This design was run with modified .lib files in place of the original ASAP7 PDK's. Gate delays, capacitances and power were changed (see the excerpt below), so these are not the results of the original ASAP7. The PDK's .lef, .gds and wire RC files are unchanged.

## src/rtl/lcd_write_scheduler_pkg.sv

```systemverilog
// Shared types and constants for the LCD write scheduler.
package lcd_sched_pkg;

  typedef enum logic [2:0] {
    S_INIT_ISSUE = 3'd0,
    S_INIT_WAIT  = 3'd1,
    S_IDLE       = 3'd2,
    S_ISSUE      = 3'd3,
    S_WAIT       = 3'd4,
    S_LINE_ISSUE = 3'd5,
    S_LINE_WAIT  = 3'd6
  } sched_state_e;

  localparam int LCD_INIT_LEN = 5;

  // Function set 8-bit/2-line, display on, clear, entry mode, home address.
  localparam logic [8:0] LCD_INIT_SEQ [0:LCD_INIT_LEN-1] = '{
    9'h038, 9'h00C, 9'h001, 9'h006, 9'h080
  };

  localparam logic [8:0] LCD_CLEAR         = 9'h001;
  localparam logic [8:0] LCD_HOME          = 9'h002;
  localparam logic [8:0] LCD_LINE_CMD_BASE = 9'h080;

  typedef struct packed {
    logic       is_char;
    logic [7:0] code;
  } req_word_t;

endpackage

```

## src/rtl/lcd_write_scheduler_if.sv

```systemverilog
// Request and LCD-controller signal bundle for the LCD write scheduler.
interface lcd_write_scheduler_if;
  logic [1:0] Req_valid;
  logic [8:0] Req_data [0:1];
  logic [1:0] Req_ready;
  logic       LCD_start;
  logic [8:0] LCD_instruction;
  logic       LCD_done;
  logic       Init_done;
  logic       Busy;
  logic [3:0] Cursor_col;
  logic       Cursor_line;

  modport master (
    input  Req_valid, Req_data, LCD_done,
    output Req_ready, LCD_start, LCD_instruction, Init_done, Busy,
           Cursor_col, Cursor_line
  );

  modport slave (
    output Req_valid, Req_data, LCD_done,
    input  Req_ready, LCD_start, LCD_instruction, Init_done, Busy,
           Cursor_col, Cursor_line
  );
endinterface

```

## src/rtl/lcd_write_scheduler_rr_arbiter_2.sv

```systemverilog
// Two-way round-robin arbiter: a lone requester wins, a tie goes to the
// requester that was not granted last.
module rr_arbiter_2 (
  input  logic [1:0] valid,
  input  logic       last_grant,
  input  logic       enable,
  output logic [1:0] grant
);

  // One-hot-or-zero grant, zero whenever arbitration is disabled.
  always_comb begin
    grant = 2'b00;
    if (enable) begin
      case (valid)
        2'b01:   grant = 2'b01;
        2'b10:   grant = 2'b10;
        2'b11:   grant = last_grant ? 2'b01 : 2'b10;
        default: grant = 2'b00;
      endcase
    end
  end

endmodule

```

## src/rtl/lcd_write_scheduler.sv

```systemverilog
// Shares one LCD controller between two requesters: runs the init
// sequence, arbitrates round-robin, tracks the cursor and inserts a
// line-change instruction after the last column of a line.
module lcd_write_scheduler
  import lcd_sched_pkg::*;
#(
  parameter int LINE_LENGTH = 16
) (
  input  logic Clock_50,
  input  logic Resetn,
  lcd_write_scheduler_if.master bus
);

  localparam logic [3:0] LAST_COL = 4'(LINE_LENGTH - 1);

  sched_state_e state_q, state_d;
  logic [2:0]   init_idx_q, init_idx_d;
  logic         last_grant_q, last_grant_d;
  logic         start_q, start_d;
  logic [8:0]   instr_q, instr_d;
  logic         init_done_q, init_done_d;
  logic [3:0]   col_q, col_d;
  logic         line_q, line_d;
  logic         armed_q, armed_d;
  req_word_t    word_q, word_d;
  logic [1:0]   grant;
  logic         arb_en;

  function automatic logic [3:0] sat_col(input logic [3:0] c);
    return (c > LAST_COL) ? LAST_COL : c;
  endfunction

  assign arb_en = (state_q == S_IDLE);

  rr_arbiter_2 u_arb (
    .valid      (bus.Req_valid),
    .last_grant (last_grant_q),
    .enable     (arb_en),
    .grant      (grant)
  );

  assign bus.Req_ready       = grant;
  assign bus.LCD_start       = start_q;
  assign bus.LCD_instruction = instr_q;
  assign bus.Init_done       = init_done_q;
  assign bus.Busy            = (state_q != S_IDLE);
  assign bus.Cursor_col      = col_q;
  assign bus.Cursor_line     = line_q;

  // Next-state logic: init sequencing, grant latch, LCD handshake, cursor.
  // armed_q masks LCD_done during the first cycle of every wait state.
  always_comb begin
    state_d      = state_q;
    init_idx_d   = init_idx_q;
    last_grant_d = last_grant_q;
    start_d      = 1'b0;
    instr_d      = instr_q;
    init_done_d  = init_done_q;
    col_d        = col_q;
    line_d       = line_q;
    armed_d      = armed_q;
    word_d       = word_q;
    case (state_q)
      S_INIT_ISSUE: begin
        instr_d = LCD_INIT_SEQ[init_idx_q];
        start_d = 1'b1;
        armed_d = 1'b0;
        state_d = S_INIT_WAIT;
      end
      S_INIT_WAIT: begin
        if (!armed_q) begin
          armed_d = 1'b1;
        end else if (bus.LCD_done) begin
          if (init_idx_q == 3'(LCD_INIT_LEN - 1)) begin
            init_done_d = 1'b1;
            state_d     = S_IDLE;
          end else begin
            init_idx_d = init_idx_q + 3'd1;
            state_d    = S_INIT_ISSUE;
          end
        end
      end
      S_IDLE: begin
        if (grant != 2'b00) begin
          word_d       = req_word_t'(grant[1] ? bus.Req_data[1] : bus.Req_data[0]);
          last_grant_d = grant[1];
          state_d      = S_ISSUE;
        end
      end
      S_ISSUE: begin
        instr_d = word_q;
        start_d = 1'b1;
        armed_d = 1'b0;
        state_d = S_WAIT;
      end
      S_WAIT: begin
        if (!armed_q) begin
          armed_d = 1'b1;
        end else if (bus.LCD_done) begin
          if (word_q.is_char) begin
            if (col_q < LAST_COL) begin
              col_d   = col_q + 4'd1;
              state_d = S_IDLE;
            end else begin
              col_d   = 4'd0;
              state_d = S_LINE_ISSUE;
            end
          end else begin
            if (word_q == LCD_CLEAR || word_q[8:1] == LCD_HOME[8:1]) begin
              col_d  = 4'd0;
              line_d = 1'b0;
            end else if (word_q.code[7]) begin
              line_d = word_q.code[6];
              col_d  = sat_col(word_q.code[3:0]);
            end
            state_d = S_IDLE;
          end
        end
      end
      S_LINE_ISSUE: begin
        instr_d = LCD_LINE_CMD_BASE | {2'b00, ~line_q, 6'h00};
        line_d  = ~line_q;
        start_d = 1'b1;
        armed_d = 1'b0;
        state_d = S_LINE_WAIT;
      end
      S_LINE_WAIT: begin
        if (!armed_q) begin
          armed_d = 1'b1;
        end else if (bus.LCD_done) begin
          state_d = S_IDLE;
        end
      end
      default: state_d = S_INIT_ISSUE;
    endcase
  end

  // Control and output registers; reset aborts any transaction in flight.
  always_ff @(posedge Clock_50 or negedge Resetn) begin
    if (!Resetn) begin
      state_q      <= S_INIT_ISSUE;
      init_idx_q   <= 3'd0;
      last_grant_q <= 1'b1;
      start_q      <= 1'b0;
      instr_q      <= 9'h000;
      init_done_q  <= 1'b0;
      col_q        <= 4'd0;
      line_q       <= 1'b0;
      armed_q      <= 1'b0;
    end else begin
      state_q      <= state_d;
      init_idx_q   <= init_idx_d;
      last_grant_q <= last_grant_d;
      start_q      <= start_d;
      instr_q      <= instr_d;
      init_done_q  <= init_done_d;
      col_q        <= col_d;
      line_q       <= line_d;
      armed_q      <= armed_d;
    end
  end

  // Granted request word; only read after it has been loaded in S_IDLE.
  always_ff @(posedge Clock_50) begin
    word_q <= word_d;
  end

endmodule

```

## src/flat_wrapper.sv

```systemverilog
// flat-port wrapper written by rule: the top's interface ports become plain ports
module lcd_write_scheduler_flat import lcd_sched_pkg::*;
#(
  parameter int LINE_LENGTH = 16
)
  (Clock_50, Resetn, bus_Req_valid, bus_Req_data, bus_LCD_done, bus_Req_ready, bus_LCD_start, bus_LCD_instruction, bus_Init_done, bus_Busy, bus_Cursor_col, bus_Cursor_line);
  lcd_write_scheduler_if bus_i ();
  input  logic Clock_50;
  input  logic Resetn;
  input wire logic [$bits(bus_i.Req_valid)-1:0] bus_Req_valid;
  input wire logic [$bits(bus_i.Req_data)-1:0] bus_Req_data;
  input wire logic [$bits(bus_i.LCD_done)-1:0] bus_LCD_done;
  output wire logic [$bits(bus_i.Req_ready)-1:0] bus_Req_ready;
  output wire logic [$bits(bus_i.LCD_start)-1:0] bus_LCD_start;
  output wire logic [$bits(bus_i.LCD_instruction)-1:0] bus_LCD_instruction;
  output wire logic [$bits(bus_i.Init_done)-1:0] bus_Init_done;
  output wire logic [$bits(bus_i.Busy)-1:0] bus_Busy;
  output wire logic [$bits(bus_i.Cursor_col)-1:0] bus_Cursor_col;
  output wire logic [$bits(bus_i.Cursor_line)-1:0] bus_Cursor_line;
  assign bus_i.Req_valid = bus_Req_valid;
  assign bus_i.Req_data = {>>{bus_Req_data}};
  assign bus_i.LCD_done = bus_LCD_done;
  assign bus_Req_ready = bus_i.Req_ready;
  assign bus_LCD_start = bus_i.LCD_start;
  assign bus_LCD_instruction = bus_i.LCD_instruction;
  assign bus_Init_done = bus_i.Init_done;
  assign bus_Busy = bus_i.Busy;
  assign bus_Cursor_col = bus_i.Cursor_col;
  assign bus_Cursor_line = bus_i.Cursor_line;
  lcd_write_scheduler #(.LINE_LENGTH(LINE_LENGTH)) u_core (.Clock_50(Clock_50), .Resetn(Resetn), .bus(bus_i));
endmodule
```

## config.mk

```make
export PLATFORM = asap7
export DESIGN_NAME = lcd_write_scheduler_flat
export DESIGN_NICKNAME = d
export VERILOG_FILES = /design/src/rtl/lcd_write_scheduler_pkg.sv /design/src/rtl/lcd_write_scheduler_if.sv /design/src/rtl/lcd_write_scheduler_rr_arbiter_2.sv /design/src/rtl/lcd_write_scheduler.sv /design/src/flat_wrapper.sv
export SDC_FILE = /design/constraint.sdc
export NUM_CORES = 1
export LEC_CHECK = 0
export BC_NLDM_LIB_FILES = /design/modified/asap7sc7p5t_AO_RVT_FF_nldm_211120.lib /design/modified/asap7sc7p5t_INVBUF_RVT_FF_nldm_220122.lib /design/modified/asap7sc7p5t_OA_RVT_FF_nldm_211120.lib /design/modified/asap7sc7p5t_SIMPLE_RVT_FF_nldm_211120.lib /design/modified/asap7sc7p5t_SEQ_RVT_FF_nldm_220123.lib
export BUFFER_PORTS_ARGS = -buffer_cell BUFx2_ASAP7_75t_R
export CAP_MARGIN = 20
export CORE_ASPECT_RATIO = 0.8
export CORE_MARGIN = 2
export CORE_UTILIZATION = 45
export CORNER = BC
export DETAILED_ROUTE_END_ITERATION = 16
export PLACE_DENSITY = 0.68
export SLEW_MARGIN = 10
export SYNTH_ARGS = -nofsm -noshare
export SYNTH_HDL_FRONTEND = slang
export SYNTH_HIERARCHICAL = 1
export SYNTH_MINIMUM_KEEP_SIZE = 0
export SYNTH_SLANG_ARGS = --single-unit
```

## constraint.sdc

```tcl
# times in ps, capacitances in fF
create_clock -name Clock_50 -period 970 [get_ports Clock_50]
set_clock_uncertainty 20 [all_clocks]
set_input_delay 145.5 -clock Clock_50 [delete_from_list [all_inputs] [get_ports Clock_50]]
set_output_delay 145.5 -clock Clock_50 [all_outputs]
set_load 10 [all_outputs]
```

## asap7_excerpts/config.mk

```make
# Some lines of asap7/config.mk
# A value set with ?= is a default, which the design's own settings replace.
export DONT_USE_CELLS          = *x1p*_ASAP7* *xp*_ASAP7*
export DONT_USE_CELLS          += SDF* ICG*
export PLACE_DENSITY ?= 0.60
export MIN_ROUTING_LAYER       ?= M2
export MIN_CLK_ROUTING_LAYER   ?= M4
export MAX_ROUTING_LAYER       ?= M7
```

## asap7_excerpts/tech.lef

```lef
# Some lines of asap7/lef/asap7_tech_1x_201209.lef
LAYER M1
  TYPE ROUTING ;
  DIRECTION VERTICAL ;
  PITCH 0.036 ;
  WIDTH 0.018 ;
END M1
LAYER M2
  TYPE ROUTING ;
  DIRECTION HORIZONTAL ;
  WIDTH 0.018 ;
  PITCH 0.045 0.036 ;
END M2
LAYER M3
  TYPE ROUTING ;
  DIRECTION VERTICAL ;
  PITCH 0.036 ;
  WIDTH 0.018 ;
END M3
LAYER M4
  TYPE ROUTING ;
  DIRECTION HORIZONTAL ;
  PITCH 0.048 ;
  WIDTH 0.024 ;
END M4
LAYER M5
  TYPE ROUTING ;
  DIRECTION VERTICAL ;
  PITCH 0.048 ;
  WIDTH 0.024 ;
END M5
LAYER M6
  TYPE ROUTING ;
  DIRECTION HORIZONTAL ;
  PITCH 0.064 ;
  WIDTH 0.032 ;
END M6
LAYER M7
  TYPE ROUTING ;
  DIRECTION VERTICAL ;
  PITCH 0.064 ;
  WIDTH 0.032 ;
  TYPE ROUTING ;
  DIRECTION VERTICAL ;
END M7
# Some lines of asap7/lef/asap7sc7p5t_28_R_1x_220121a.lef
SITE asap7sc7p5t
  CLASS CORE ;
  SIZE 0.054 BY 0.270 ;
END asap7sc7p5t
```

## asap7_excerpts/setRC.tcl

```tcl
# Some lines of asap7/setRC.tcl
# Resistance in kohm and capacitance in fF, per um of wire. Final timing uses extracted values instead.
set_layer_rc -layer M2 -resistance 4.62311E-02 -capacitance 1.84542E-01
set_layer_rc -layer M3 -resistance 3.63251E-02 -capacitance 1.53955E-01
set_layer_rc -layer M4 -resistance 2.03083E-02 -capacitance 1.89434E-01
set_layer_rc -layer M5 -resistance 1.93005E-02 -capacitance 1.71593E-01
set_layer_rc -layer M6 -resistance 1.18619E-02 -capacitance 1.76146E-01
set_layer_rc -layer M7 -resistance 1.25311E-02 -capacitance 1.47030E-01
set_wire_rc -signal -resistance 3.23151E-02 -capacitance 1.73323E-01
set_wire_rc -clock -resistance 5.13971E-02 -capacitance 1.44549E-01
```

## asap7_excerpts/modified/cells.lib

```liberty
/* Modified .lib (not the original ASAP7 values) */
/* An excerpt, not the whole library; the values are the modified ones that the flow read. Cells:
   for some kinds of gate, the type with the most total area after synthesis (run 1). It also covers
   part of the worst setup path after layout (run 1). Some of that path's arcs have their delay
   table, with only the index points near the path's slews and loads. The other tables are samples,
   cut to their first index points. All files have the units and conditions of the first. Everything
   else is left out. */
/* /design/modified/asap7sc7p5t_AO_RVT_FF_nldm_211120.lib (modified) */
library (asap7sc7p5t_AO_RVT_FF_nldm_211120) {
  delay_model : table_lookup;
  capacitive_load_unit (1,ff);
  leakage_power_unit : "1pW";
  time_unit : "1ps";
  voltage_unit : "1V";
  input_threshold_pct_fall : 50;
  input_threshold_pct_rise : 50;
  nom_voltage : 0.77;
  output_threshold_pct_fall : 50;
  output_threshold_pct_rise : 50;
  slew_lower_threshold_pct_fall : 10;
  slew_lower_threshold_pct_rise : 10;
  slew_upper_threshold_pct_fall : 90;
  slew_upper_threshold_pct_rise : 90;
  lu_table_template (delay_template_7x7_x1) {
    variable_1 : input_net_transition;
    variable_2 : total_output_net_capacitance;
  }
  power_lut_template (power_template_7x7_x1) {
    variable_1 : input_transition_time;
    variable_2 : total_output_net_capacitance;
  }
  cell (AO21x1_ASAP7_75t_R) {
    area : 0.08748;
    leakage_power () {
      value : 86.936;
    }
    pin (Y) {
      direction : output;
      function : "(A1 * A2) + (B)";
      timing () {
        related_pin : "A1";
        timing_sense : positive_unate;
        timing_type : combinational;
        cell_rise (delay_template_7x7_x1) {
          index_1 ("5, 10, 20");
          index_2 ("0.72, 1.44, 2.88");
          values ( \
            "14.7666, 17.4907, 22.37", \
            "15.818, 18.5466, 23.4194", \
            "17.5589, 20.3374, 25.262" \
          );
        }
      }
      internal_power () {
        related_pin : "B";
        when : "(!A1 * !A2)";
        rise_power (power_template_7x7_x1) {
          index_1 ("5, 10, 20");
          index_2 ("0.72, 1.44");
          values ( \
            "0.0809659, 0.084775", \
            "0.0770783, 0.0802126", \
            "0.074802, 0.0776432" \
          );
        }
      }
    }
    pin (A1) {
      direction : input;
      capacitance : 0.539407;
      rise_capacitance : 0.539407;
      fall_capacitance : 0.532089;
    }
    pin (A2) {
      direction : input;
      capacitance : 0.551731;
      rise_capacitance : 0.551731;
      fall_capacitance : 0.551581;
    }
    pin (B) {
      direction : input;
      capacitance : 0.551983;
      rise_capacitance : 0.545332;
      fall_capacitance : 0.551983;
    }
  }
}
/* /design/modified/asap7sc7p5t_INVBUF_RVT_FF_nldm_220122.lib (modified) */
library (asap7sc7p5t_INVBUF_RVT_FF_nldm_211120) {
  lu_table_template (delay_template_7x7_x1) {
    variable_1 : input_net_transition;
    variable_2 : total_output_net_capacitance;
  }
  cell (BUFx2_ASAP7_75t_R) {
    area : 0.0729;
    leakage_power () {
      value : 81.7599;
    }
    pin (Y) {
      direction : output;
      function : "A";
      timing () {
        related_pin : "A";
        timing_sense : positive_unate;
        timing_type : combinational;
        cell_rise (delay_template_7x7_x1) {
          index_1 ("20, 40, 80");
          index_2 ("2.88, 5.76, 11.52, 23.04");
          values ( \
            "33.3683, 40.4086, 53.7515, 80.0013", \
            "39.8765, 46.94, 60.4102, 86.6715", \
            "48.3346, 55.5632, 68.9336, 95.3547" \
          );
        }
      }
    }
    pin (A) {
      direction : input;
      capacitance : 0.617435;
      rise_capacitance : 0.617435;
      fall_capacitance : 0.617075;
    }
  }
  cell (INVx1_ASAP7_75t_R) {
    area : 0.04374;
    leakage_power () {
      value : 30.9854;
    }
    pin (Y) {
      direction : output;
      function : "!A";
      timing () {
        related_pin : "A";
        timing_sense : negative_unate;
        timing_type : combinational;
        cell_rise (delay_template_7x7_x1) {
          index_1 ("80, 160");
          index_2 ("1.44, 2.88, 5.76, 11.52");
          values ( \
            "36.3828, 50.5068, 72.1058, 104.464", \
            "49.5343, 68.3527, 97.8243, 141.044" \
          );
        }
      }
    }
    pin (A) {
      direction : input;
      capacitance : 0.594833;
      rise_capacitance : 0.5948;
      fall_capacitance : 0.594833;
    }
  }
}
/* /design/modified/asap7sc7p5t_OA_RVT_FF_nldm_211120.lib (modified) */
library (asap7sc7p5t_OA_RVT_FF_nldm_211120) {
  lu_table_template (delay_template_7x7_x1) {
    variable_1 : input_net_transition;
    variable_2 : total_output_net_capacitance;
  }
  power_lut_template (power_template_7x7_x1) {
    variable_1 : input_transition_time;
    variable_2 : total_output_net_capacitance;
  }
  cell (OA21x2_ASAP7_75t_R) {
    area : 0.10206;
    leakage_power () {
      value : 93.5305;
    }
    pin (Y) {
      direction : output;
      function : "(A1 * B) + (A2 * B)";
      timing () {
        related_pin : "A1";
        timing_sense : positive_unate;
        timing_type : combinational;
        cell_rise (delay_template_7x7_x1) {
          index_1 ("5, 10");
          index_2 ("1.44, 2.88");
          values ( \
            "16.7269, 19.4333", \
            "18.2899, 20.9969" \
          );
        }
      }
      internal_power () {
        related_pin : "B";
        when : "(!A1 * A2)";
        rise_power (power_template_7x7_x1) {
          index_1 ("5, 10, 20");
          index_2 ("1.44, 2.88, 5.76");
          values ( \
            "0.247632, 0.259092, 0.271862", \
            "0.240903, 0.251602, 0.265051", \
            "0.235479, 0.243135, 0.247852" \
          );
        }
      }
    }
    pin (A1) {
      direction : input;
      capacitance : 0.655458;
      rise_capacitance : 0.646727;
      fall_capacitance : 0.655458;
    }
    pin (A2) {
      direction : input;
      capacitance : 0.687399;
      rise_capacitance : 0.687399;
      fall_capacitance : 0.687326;
    }
    pin (B) {
      direction : input;
      capacitance : 0.6745;
      rise_capacitance : 0.6745;
      fall_capacitance : 0.667007;
    }
  }
}
/* /design/modified/asap7sc7p5t_SIMPLE_RVT_FF_nldm_211120.lib (modified) */
library (asap7sc7p5t_SIMPLE_RVT_FF_nldm_250407) {
  lu_table_template (delay_template_7x7) {
    variable_1 : input_net_transition;
    variable_2 : total_output_net_capacitance;
  }
  cell (AND2x2_ASAP7_75t_R) {
    area : 0.08748;
    cell_leakage_power : 48.4364;
    leakage_power () {
      value : 48.4364;
    }
    pin (Y) {
      direction : output;
      function : "(A * B)";
    }
    pin (A) {
      direction : input;
      capacitance : 0.661667;
      rise_capacitance : 0.661667;
      fall_capacitance : 0.648456;
    }
    pin (B) {
      direction : input;
      capacitance : 0.675103;
      rise_capacitance : 0.674083;
      fall_capacitance : 0.675103;
    }
  }
  cell (AND3x2_ASAP7_75t_R) {
    area : 0.10206;
    pin (Y) {
      direction : output;
      function : "(A * B * C)";
      timing () {
        related_pin : "B";
        timing_sense : positive_unate;
        timing_type : combinational;
        cell_rise (delay_template_7x7) {
          index_1 ("20, 40, 80");
          index_2 ("2.88, 5.76, 11.52");
          values ( \
            "39.3227, 46.5425, 59.1016", \
            "44.3469, 51.7081, 64.3792", \
            "51.7289, 59.1838, 71.9455" \
          );
        }
      }
    }
    pin (A) {
      direction : input;
      capacitance : 0.765327;
      rise_capacitance : 0.76432;
      fall_capacitance : 0.765327;
    }
    pin (B) {
      direction : input;
      capacitance : 0.716432;
      rise_capacitance : 0.716432;
      fall_capacitance : 0.70358;
    }
    pin (C) {
      direction : input;
      capacitance : 0.755256;
      rise_capacitance : 0.755256;
      fall_capacitance : 0.741401;
    }
  }
  cell (NAND2x1_ASAP7_75t_R) {
    area : 0.08748;
    cell_leakage_power : 58.4182;
    leakage_power () {
      value : 58.4182;
    }
    pin (Y) {
      direction : output;
      function : "(!A) + (!B)";
      timing () {
        related_pin : "A";
        timing_sense : negative_unate;
        timing_type : combinational;
        cell_rise (delay_template_7x7) {
          index_1 ("5, 10");
          index_2 ("0.72, 1.44");
          values ( \
            "7.75494, 9.7572", \
            "9.39398, 11.4082" \
          );
        }
      }
    }
    pin (A) {
      direction : input;
      capacitance : 1.26241;
      rise_capacitance : 1.26241;
      fall_capacitance : 1.22301;
    }
    pin (B) {
      direction : input;
      capacitance : 1.26424;
      rise_capacitance : 1.26236;
      fall_capacitance : 1.26424;
    }
  }
  cell (NOR2x1_ASAP7_75t_R) {
    area : 0.08748;
    cell_leakage_power : 50.9189;
    leakage_power () {
      value : 50.9189;
    }
    pin (Y) {
      direction : output;
      function : "(!A * !B)";
      timing () {
        related_pin : "A";
        timing_sense : negative_unate;
        timing_type : combinational;
        cell_rise (delay_template_7x7) {
          index_1 ("5, 10, 20");
          index_2 ("0.72, 1.44");
          values ( \
            "9.47291, 12.1103", \
            "11.1745, 13.896", \
            "13.3666, 16.6115" \
          );
        }
      }
    }
    pin (A) {
      direction : input;
      capacitance : 0.860658;
      rise_capacitance : 0.831673;
      fall_capacitance : 0.860658;
    }
    pin (B) {
      direction : input;
      capacitance : 0.87231;
      rise_capacitance : 0.87231;
      fall_capacitance : 0.870762;
    }
  }
  cell (OR3x1_ASAP7_75t_R) {
    area : 0.08748;
    cell_leakage_power : 81.5435;
    leakage_power () {
      value : 81.5435;
    }
    pin (Y) {
      direction : output;
      function : "(A) + (B) + (C)";
      timing () {
        related_pin : "A";
        timing_sense : positive_unate;
        timing_type : combinational;
        cell_rise (delay_template_7x7) {
          index_1 ("5, 10");
          index_2 ("0.72, 1.44, 2.88");
          values ( \
            "14.2793, 17.2545, 22.8311", \
            "16.2908, 19.2698, 24.8571" \
          );
        }
      }
    }
    pin (A) {
      direction : input;
      capacitance : 0.758286;
      rise_capacitance : 0.758286;
      fall_capacitance : 0.756862;
    }
    pin (B) {
      direction : input;
      capacitance : 0.711297;
      rise_capacitance : 0.697694;
      fall_capacitance : 0.711297;
    }
    pin (C) {
      direction : input;
      capacitance : 0.749671;
      rise_capacitance : 0.734469;
      fall_capacitance : 0.749671;
    }
  }
  cell (TIEHIx1_ASAP7_75t_R) {
    area : 0.04374;
    cell_leakage_power : 0.683228;
    leakage_power () {
      value : 0.683228;
    }
    pin (H) {
      direction : output;
      function : "1";
    }
  }
  cell (XNOR2x1_ASAP7_75t_R) {
    area : 0.17496;
    cell_leakage_power : 89.9543;
    leakage_power () {
      value : 89.9543;
    }
    pin (Y) {
      direction : output;
      function : "(A * B) + (!A * !B)";
      timing () {
        related_pin : "A";
        timing_sense : non_unate;
        timing_type : combinational;
        cell_rise (delay_template_7x7) {
          index_1 ("5, 10");
          index_2 ("0.72, 1.44");
          values ( \
            "10.8236, 13.7156", \
            "13.1131, 15.9506" \
          );
        }
      }
    }
    pin (A) {
      direction : input;
      capacitance : 1.44585;
      rise_capacitance : 1.40746;
      fall_capacitance : 1.44585;
    }
    pin (B) {
      direction : input;
      capacitance : 1.46135;
      rise_capacitance : 1.44906;
      fall_capacitance : 1.46135;
    }
  }
}
/* /design/modified/asap7sc7p5t_SEQ_RVT_FF_nldm_220123.lib (modified) */
library (asap7sc7p5t_SEQ_RVT_FF_nldm_220123) {
  lu_table_template (delay_template_7x7) {
    variable_1 : input_net_transition;
    variable_2 : total_output_net_capacitance;
  }
  power_lut_template (passive_power_template_7x1) {
    variable_1 : input_transition_time;
  }
  cell (DFFASRHQNx1_ASAP7_75t_R) {
    area : 0.37908;
    leakage_power () {
      value : 110.589;
    }
    pin (QN) {
      direction : output;
      function : "IQN";
      timing () {
        related_pin : "CLK";
        timing_sense : non_unate;
        timing_type : rising_edge;
        cell_fall (delay_template_7x7) {
          index_1 ("40, 80");
          index_2 ("11.52, 23.04, 46.08");
          values ( \
            "125.451, 168.722, 252.325", \
            "134.069, 177.364, 260.921" \
          );
        }
      }
    }
    pin (CLK) {
      direction : input;
      capacitance : 0.523278;
      rise_capacitance : 0.523278;
      fall_capacitance : 0.523076;
      internal_power () {
        when : "(!D * !RESETN * !SETN * !QN)";
        rise_power (passive_power_template_7x1) {
          index_1 ("5, 10");
          values ( \
            "0.237495, 0.234059" \
          );
        }
      }
    }
    pin (D) {
      direction : input;
      capacitance : 0.648366;
      rise_capacitance : 0.648366;
      fall_capacitance : 0.645331;
    }
    pin (RESETN) {
      direction : input;
      capacitance : 0.835025;
      rise_capacitance : 0.835025;
      fall_capacitance : 0.832315;
    }
    pin (SETN) {
      direction : input;
      capacitance : 1.21104;
      rise_capacitance : 1.20859;
      fall_capacitance : 1.21104;
    }
    ff (IQN,IQNN) {
      clear : "!SETN";
      clocked_on : "CLK";
      next_state : "!D";
      preset : "!RESETN";
    }
  }
}
```

# results with the modified .lib
==> Use of the excerpt's cells after synthesis (run 1) <==
{ "synth_cells_by_type": {"columns": ["cell", "count", "area_um2"], "rows": [
  ["DFFASRHQNx1", 24, 9.098],
  ["OA21x2", 19, 1.939],
  ["AO21x1", 19, 1.662],
  ["NAND2x1", 19, 1.662],
  ["INVx1", 28, 1.225],
  ["AND2x2", 13, 1.137],
  ["OR3x1", 9, 0.787],
  ["BUFx2", 8, 0.583],
  ["NOR2x1", 5, 0.437],
  ["XNOR2x1", 1, 0.175],
  ["AND3x2", 1, 0.102],
  ["TIEHIx1", 1, 0.044],
  ["types not in the excerpt (30)", 72, 10.877],
  ["total", 219, 29.729]
]} }

==> Cell delays on the worst setup path of the routed design (run 1) <==
Loads are pin plus wire capacitance. Wire resistance can move a delay away from a plain table lookup.
{ "layout_launch": {"path_type": "reg2out", "launch_clock_arrival_ps": 70.4} }
{ "layout_arcs": {"columns": ["cell", "arc", "edges", "wire_delay_in_ps", "in_slew_ps", "fanout", "load_cap_fF", "arc_delay_ps"], "rows": [
  ["DFFASRHQNx1", "CLK->QN", "rise->fall", 0.0, 44.1, 15, 14.67, 137.4],
  ["INVx1", "A->Y", "fall->rise", 0.6, 133.8, 5, 4.12, 73.9],
  ["AND3x1", "B->Y", "rise->rise", 0.4, 96.1, 5, 3.83, 55.6],
  ["AND3x2", "B->Y", "rise->rise", 0.5, 44.4, 13, 9.79, 60.8],
  ["BUFx2", "A->Y", "rise->rise", 0.5, 55.1, 1, 10.24, 60.0]
]} }
{ "layout_path_end": {"t_arrival_ps": 461.2, "required_time_ps": 804.5, "path_slack_ps": 343.3} }

# results with the modified .lib
==> parameters.txt, run 1 <==
Parameter                              Value

Placed design
  Number of port buffers    41
  Worst slack at placement    428 ps
  DP Wirelength    451 um
  Final weighted congestion in routability-driven placement    0.563

Worst setup path
  Data required time of the critical path    805 ps
  Worst Path Class, Setup    register to output port
  Crit path largest cell delay    137 ps
  Cell at the slowest stage of the critical path    DFFASRHQNx1
  Capturing element type of the critical path    output port
  Critical path, cell by cell    INVx1, AND3x1, AND3x2, BUFx2
  Maximum fanout count along the critical path    15
  Nature of the critical path startpoint    register
  Data arrival at the endpoint of the critical path    461 ps

Floorplan
  Die area    147 um2
  Number of ports placed on the die boundary    42
  Initial Utilization    47.0%
  Die height    11.3 um
  Row cnt    26
  Core Region    about 63 um2
  Die X    13.1 um

Routing
  Average wire per standard cell    1.78 um
  Final WL    ~600 um
  Residual DRC count    0
  First-pass DRT Iterations    2
  M4 routed wirelength    50 um
  Vias post-DR    2115
  Initial DRC count    98
  Drt via density    roughly 6.4
  Total routed wire length on the M2 layer    246 um
  Detailed-routed wire length on M3    255 um
  Antenna-violating nets left    0

Synth
  Number of unique standard cell types used by synthesis    42
  Post-synthesis area per instance    about 0.14 um2
  Number of standard cells after synthesis    219
  Synth top area cells    DFFASRHQNx1 (31%), DFFHQNx1 (8.8%), OA21x2 (6.5%), AO21x1 (5.6%), NAND2x1 (5.6%)
  Fraction of post-synthesis cell area in the top cell type by area    30.6%
  Sequential-to-total area share from yosys stat    39.4%
  Library cell occupying the most area in the post-synthesis netlist    DFFASRHQNx1
  Warnings, synthesis    34
  Cell area after technology mapping    29.7 um2
  Count of state elements after synthesis    33

STA
  Final-report hold violation count    0
  Maximum operating frequency    1.60 GHz
  Actual slew at the worst max-slew pin    183 ps
  Setup slack of the critical path after layout    roughly 340 ps
  Unrepaired setup endpoints after global routing    no
  Worst-case headroom to the max-slew limit    42.8%
  Accumulated negative setup slack    0 ps
  Count of pins over their slew limit    0
  Share of the cycle needed by the critical path after routing    64.6%
  Minimum clock period after layout    between 600 and 700 ps
  Setup violation total in the final timing report    0

GRT
  Pin count of the biggest net entering global routing    25
  Residual overflow from global routing    0
  Number of global-route vias before repair    ~1900
  Global-route wire length before repair    a little over 900 um
  All-layer global routing usage    4.93%

Clocking
  Number of buffers inserted by post-CTS setup repair    0
  Clock tree root buffer cell    BUFx2
  CTS H-tree depth    2
  Count of cells resized by post-cts repair    0
  Number of clock buffers inserted by TritonCTS    5
  Post-cts hold buffer count    0
  Number of clock sinks    33
  TritonCTS clock tree    done
  Clock transition at the registers of the reported paths    about 44 ps
  Clock latency on the worst-skew pair    71 ps
  Max Root-Sink Buffers    2

Run status
  Outcome    complete, no violations

Power and ir drop
  Worst voltage drop across the vdd grid    2.02 mV
  Overall power after layout    about 0.34 mW
  PD cells    about 10000 mW/mm2
  Lkg Pwr    14.0 nW

Final layout
  Ratio of cells with drive above 1 in the final layout    36.8%
  Antenna diode count    0
  Fin nets    between 200 and 300
  Synthesis-to-layout area growth    15.8%
  Top library cells by usage in the layout, fill and taps aside    BUFx2 (46), INVx1 (28), DFFASRHQNx1 (24), TIEHIx1 (24)
  Most common cell after layout, fill and taps aside    BUFx2

Flow run
  Total of max-cap violations    0

Hold path
  Worst hold-check path type    register to register
metrics by stage:
step	area, um2	utilization (%)	hold slack, ps	std cells
after floorplan	30.7	-	33.6	242
after global placement	33.6	53.1	35.8	321
after detailed placement	33.6	53.1	35.7	321
after CTS	34.4	54.4	36.5	329
after global routing	34.4	54.4	38.6	329
final	34.4	54.4	36.7	329
area by class of cell:
cell class	count	area [um2]
Tie cell	24	1.05
Inverter	31	1.52
Sequential cell	33	11.7
Fill cell	376	28.9
Clock inverter	2	0.146
Tap cell	52	1.52
Multi-Input combinational cell	140	14.8
Timing Repair Buffer	41	2.99
Clock buffer	6	0.685
final timing paths:
kind | startpoint | end | slack, ps | depth (start not counted)
max | u_core/state_q[1] | bus_Req_ready[1] | 343 | 4
min in group asynchronous | Resetn | u_core/bus.Cursor_col[0] | 60 | 1
min | u_core/bus.LCD_instruction[5] | u_core/bus.LCD_instruction[5] | 37 | 1
max in group asynchronous | Resetn | u_core/last_grant_q | 794 | 1
min reg2reg | u_core/bus.LCD_instruction[5] | u_core/bus.LCD_instruction[5] | 37 | 1
max reg2reg | u_core/state_q[1] | u_core/word_q[6] | 424 | 7
flip-flops by register name, indices dropped and copies added, names as in the netlist:
register	flops
u_core/bus.LCD_start	1
u_core/last_grant_q	1
u_core/bus.Init_done	1
u_core/bus.Cursor_col	4
u_core/armed_q	1
u_core/bus.Cursor_line	1
u_core/word_q	9
u_core/init_idx_q	3
u_core/bus.LCD_instruction	9
u_core/state_q	3
synthesized netlist by cell type:
cell / n
INVx1: 28
DFFASRHQNx1: 24
AO21x1: 19
NAND2x1: 19
OA21x2: 19
AND2x2: 13
DFFHQNx1: 9
OR3x1: 9
BUFx2: 8
OA211x2: 6
AND3x1: 5
AOI22x1: 5
NOR2x1: 5
OAI22x1: 5
OAI21x1: 4
OR4x1: 4
AND4x1: 3
AOI21x1: 3
BUFx6f: 3
OR2x2: 3
BUFx12f: 2
NAND3x1: 2
OA31x2: 2
AND3x2: 1
AND5x1: 1
AO21x2: 1
AO22x1: 1
AO31x2: 1
AO32x1: 1
AOI211x1: 1
AOI221x1: 1
BUFx3: 1
INVx2: 1
INVx4: 1
INVx8: 1
OA22x2: 1
OR3x2: 1
OR5x1: 1
TIEHIx1: 1
XNOR2x1: 1
XNOR2x2: 1
XOR2x2: 1
cell families after synthesis:
kind of cell,Yosys count,synth area share (%)
buf+inv,45,10.6
xor+xnor,3,1.67
compound gates,70,27.3
other cells,1,0.147
simple gates,67,20.8
flops,33,39.4
routing by layer:
layer  part of all wire [%]  vias to the layer above  global-route usage [%]
M1                        -                      832                       -
M2                       42                     1155                    11.8
M3                       44                      101                    8.29
M4                      8.6                       27                    2.31
M5                      5.3                        0                    1.89
M6                        0                        0                       0
M7                        0                        -                       0
where the power goes:
group          switching [mW]  internal [mW]  total, mW
clock network          0.0201         0.0176     0.0377
logic                   0.115         0.0819      0.197
registers              0.0447         0.0644      0.109
critical path: cells and delay by family, from the launching register on:
family                 cells  cell delay, ps
buffers and inverters      2             134
and+or+nand+nor            2             116
DFF                        1             137
Note: power is estimated with default switching activity, not from simulation.
==> run 2, diff against run 1 <==
Clock period 970 ps to 580 ps, I/O delays scaled along.
# results with the modified .lib
==> run 2 against run 1 <==
Compared with the run above:
- register-to-register slack got worse by 290 ps
- critical endpoint unchanged
- non-clock buffer count rose by 3
- largest cell class unchanged
- die area did not move
- global-route usage rose by 0.27 points
- critical path depth did not move
- sequential cell count did not move
==> parameters.txt, run 2 (synthesized netlist as in run 1, its figures left out) <==
Parameter                              Value

Routing
  First-pass DRT Iterations    2 (unchanged)
  Final WL    608 um (+4.1%)
  Residual DRC count    0 (unchanged)
  Initial DRC count    78 (-20%)
  Vias post-DR    2166 (+2.4%)
  Antenna-violating nets left    0 (unchanged)
  Drt via density    6.52 (+1.5%)
  Average wire per standard cell    1.83 um (+3.2%)

Power and ir drop
  Net Sw Power    0.300 mW (+67%)
  Portion of total power attributed to combinational logic    61.7% (+4.4 points)
  PD cells    16400 mW/mm2 (+64%)
  Cell Int Power    0.266 mW (+62%)
  Part of the power in the clock network    9.3% (-1.7 points)
  Overall power after layout    0.566 mW (+65%)
  Lkg Pwr    14.0 nW (+0.32%)
  Reg power frac    29.0% (-2.7 points)
  Fraction of power spent switching nets    53.0% (+0.68 points)
  Worst voltage drop across the vdd grid    3.00 mV (+49%)

STA
  Maximum operating frequency    2.13 GHz
  Share of the cycle needed by the critical path after routing    between 80% and 90%
  Final-report hold violation count    0 (unchanged)
  Actual slew at the worst max-slew pin    173 ps (-9.96 ps)
  Minimum clock period after layout    approximately 470 ps
  Setup violation total in the final timing report    0 (unchanged)
  Worst-case headroom to the max-slew limit    46.0% (+3.1 points)
  Unrepaired setup endpoints after global routing    no
  Accumulated negative setup slack    0 ps (unchanged)
  Count of pins over their slew limit    0 (unchanged)

Worst setup path
  Worst setup path start    u_core/state_q[1]
  Data arrival at the endpoint of the critical path    363 ps (-98 ps)
  Maximum fanout count along the critical path    13 (-2)
  Data required time of the critical path    473 ps (-332 ps)
  Top Family by Delay on Critical Path    simple AND/OR/NAND/NOR gates
  Crit path largest cell delay    78 ps (-59 ps)
  Worst Path Class, Setup    register to output port
  Cell at the slowest stage of the critical path    DFFASRHQNx1
  Reg2Reg Launch Point    u_core/state_q[1]
  Nature of the critical path startpoint    register
  Capturing element type of the critical path    output port
  Critical path, cell by cell    INVx1, AND3x1, AND3x2, BUFx2
  Buffer and inverter count on the worst path    2 (unchanged)

Final layout
  Top library cells by usage in the layout, fill and taps aside    BUFx2 (46), INVx1 (28), DFFASRHQNx1 (24), TIEHIx1 (24)
  Most common cell after layout, fill and taps aside    BUFx2
  Fin nets    302 (+1.0%)
  Antenna diode count    0 (unchanged)
  Ratio of cells with drive above 1 in the final layout    37.5% (+0.68 points)
  Fill cell count    386 (+2.7%)
  Synthesis-to-layout area growth    16.2%

Placed design
  Number of port buffers    41 (unchanged)
  DP Wirelength    477 um (+5.8%)
  Final weighted congestion in routability-driven placement    0.562 (-0.14%)

Clocking
  Clock transition at the registers of the reported paths    44 ps (about the same)
  Number of clock sinks    33 (unchanged)
  Max Root-Sink Buffers    2 (unchanged)
  Number of buffers inserted by post-CTS setup repair    0 (unchanged)
  Clock latency on the worst-skew pair    70 ps (about the same)
  Number of clock buffers inserted by TritonCTS    5 (unchanged)
  Post-cts hold buffer count    0 (unchanged)
  CTS H-tree depth    2 (unchanged)
  TritonCTS clock tree    done
  Count of cells resized by post-cts repair    0 (unchanged)
  Clock tree root buffer cell    BUFx2

GRT
  Number of global-route vias before repair    2050 (+6.7%)
  All-layer global routing usage    5.20% (+0.27 points)
  Pin count of the biggest net entering global routing    25 (unchanged)
  Residual overflow from global routing    0 (unchanged)
  Global-route wire length before repair    986 um (+5.6%)

Floorplan
  Row cnt    26 (unchanged)
  Die height    11.3 um (unchanged)
  Number of ports placed on the die boundary    42 (unchanged)
  Die X    13.1 um (unchanged)
  Core Region    63.3 um2 (unchanged)
  Initial Utilization    47.0% (unchanged)
  Die area    147 um2 (unchanged)

Flow run
  Total of max-cap violations    0 (unchanged)

Run status
  Outcome    complete, no violations

Hold path
  Worst hold-check path type    primary input to async pin
==> run 2: cell types whose count changed in the layout (fill, tap and decap cells not counted) <==
cell     delta
INVx3       -2
BUFx4       +1
BUFx3       +3
BUFx16f     -1
BUFx4f      +1
INVx4       +1
==> run 2: area by class of cell <==
cell class / instances / area (um2) / area share [%]
multi-input combinational: 140 / 14.8 / 42.9
sequential: 33 / 11.7 / 33.9
timing repair buffer: 44 / 3.25 / 9.41
inverter: 31 / 1.52 / 4.39
tap: 52 / 1.52 / 4.39
tie: 24 / 1.05 / 3.04
clock buffer: 7 / 0.583 / 1.69
clock inverter: 1 / 0.0875 / 0.253
==> run 2: power groups by stage <==
| stage | Clock, mW | Sequential (mW) | Combinational, mW |
|---|---|---|---|
| global route | 0.0562 | 0.168 | 0.364 |
| detailed placement | 0 | 0.166 | 0.350 |
| CTS | 0.0535 | 0.164 | 0.351 |
| finish | 0.0527 | 0.164 | 0.349 |
| global placement | 0 | 0.166 | 0.347 |
| floorplan | 0 | 0.148 | 0.334 |
==> run 2: stage by stage <==
| step | hold slack, ps | setup WS, ps | instance area (um2) | cells | utilization, % |
|---|---|---|---|---|---|
| 2_1_floorplan | 26.8 | 112 | 30.7 | 242 | - |
| 3_3_place_gp | 36.3 | 147 | 33.9 | 324 | 53.5 |
| 3_5_place_dp | 35.6 | 140 | 33.9 | 324 | 53.5 |
| 4_1_cts | 6.40 | 110 | 34.5 | 332 | 54.6 |
| 5_1_grt | 4.47 | 96.1 | 34.5 | 332 | 54.6 |
| 6_report | 5.10 | 110 | 34.5 | 332 | 54.6 |
==> run 2: final timing paths <==
| check | end | slack (ps) | depth (start not counted) |
|---|---|---|---|
| max reg2reg | u_core/word_q[3] | 130 | 7 |
| min reg2reg | u_core/bus.LCD_instruction[1] | 37 | 1 |
| min in group Clock_50 | u_core/word_q[8] | 24 | 3 |
| min | u_core/bus.Cursor_col[1] | 5 | 1 |
| max in group asynchronous | u_core/last_grant_q | 455 | 1 |
| max | bus_Req_ready[1] | 110 | 4 |
==> run 2: per-layer routing <==
layer	wire length, um	track usage (%)	up-vias
M1	-	-	838
M2	241	12.0	1170
M3	273	9.23	124
M4	62	2.55	34
M5	31	1.77	0
M6	0	0	0
M7	0	0	-
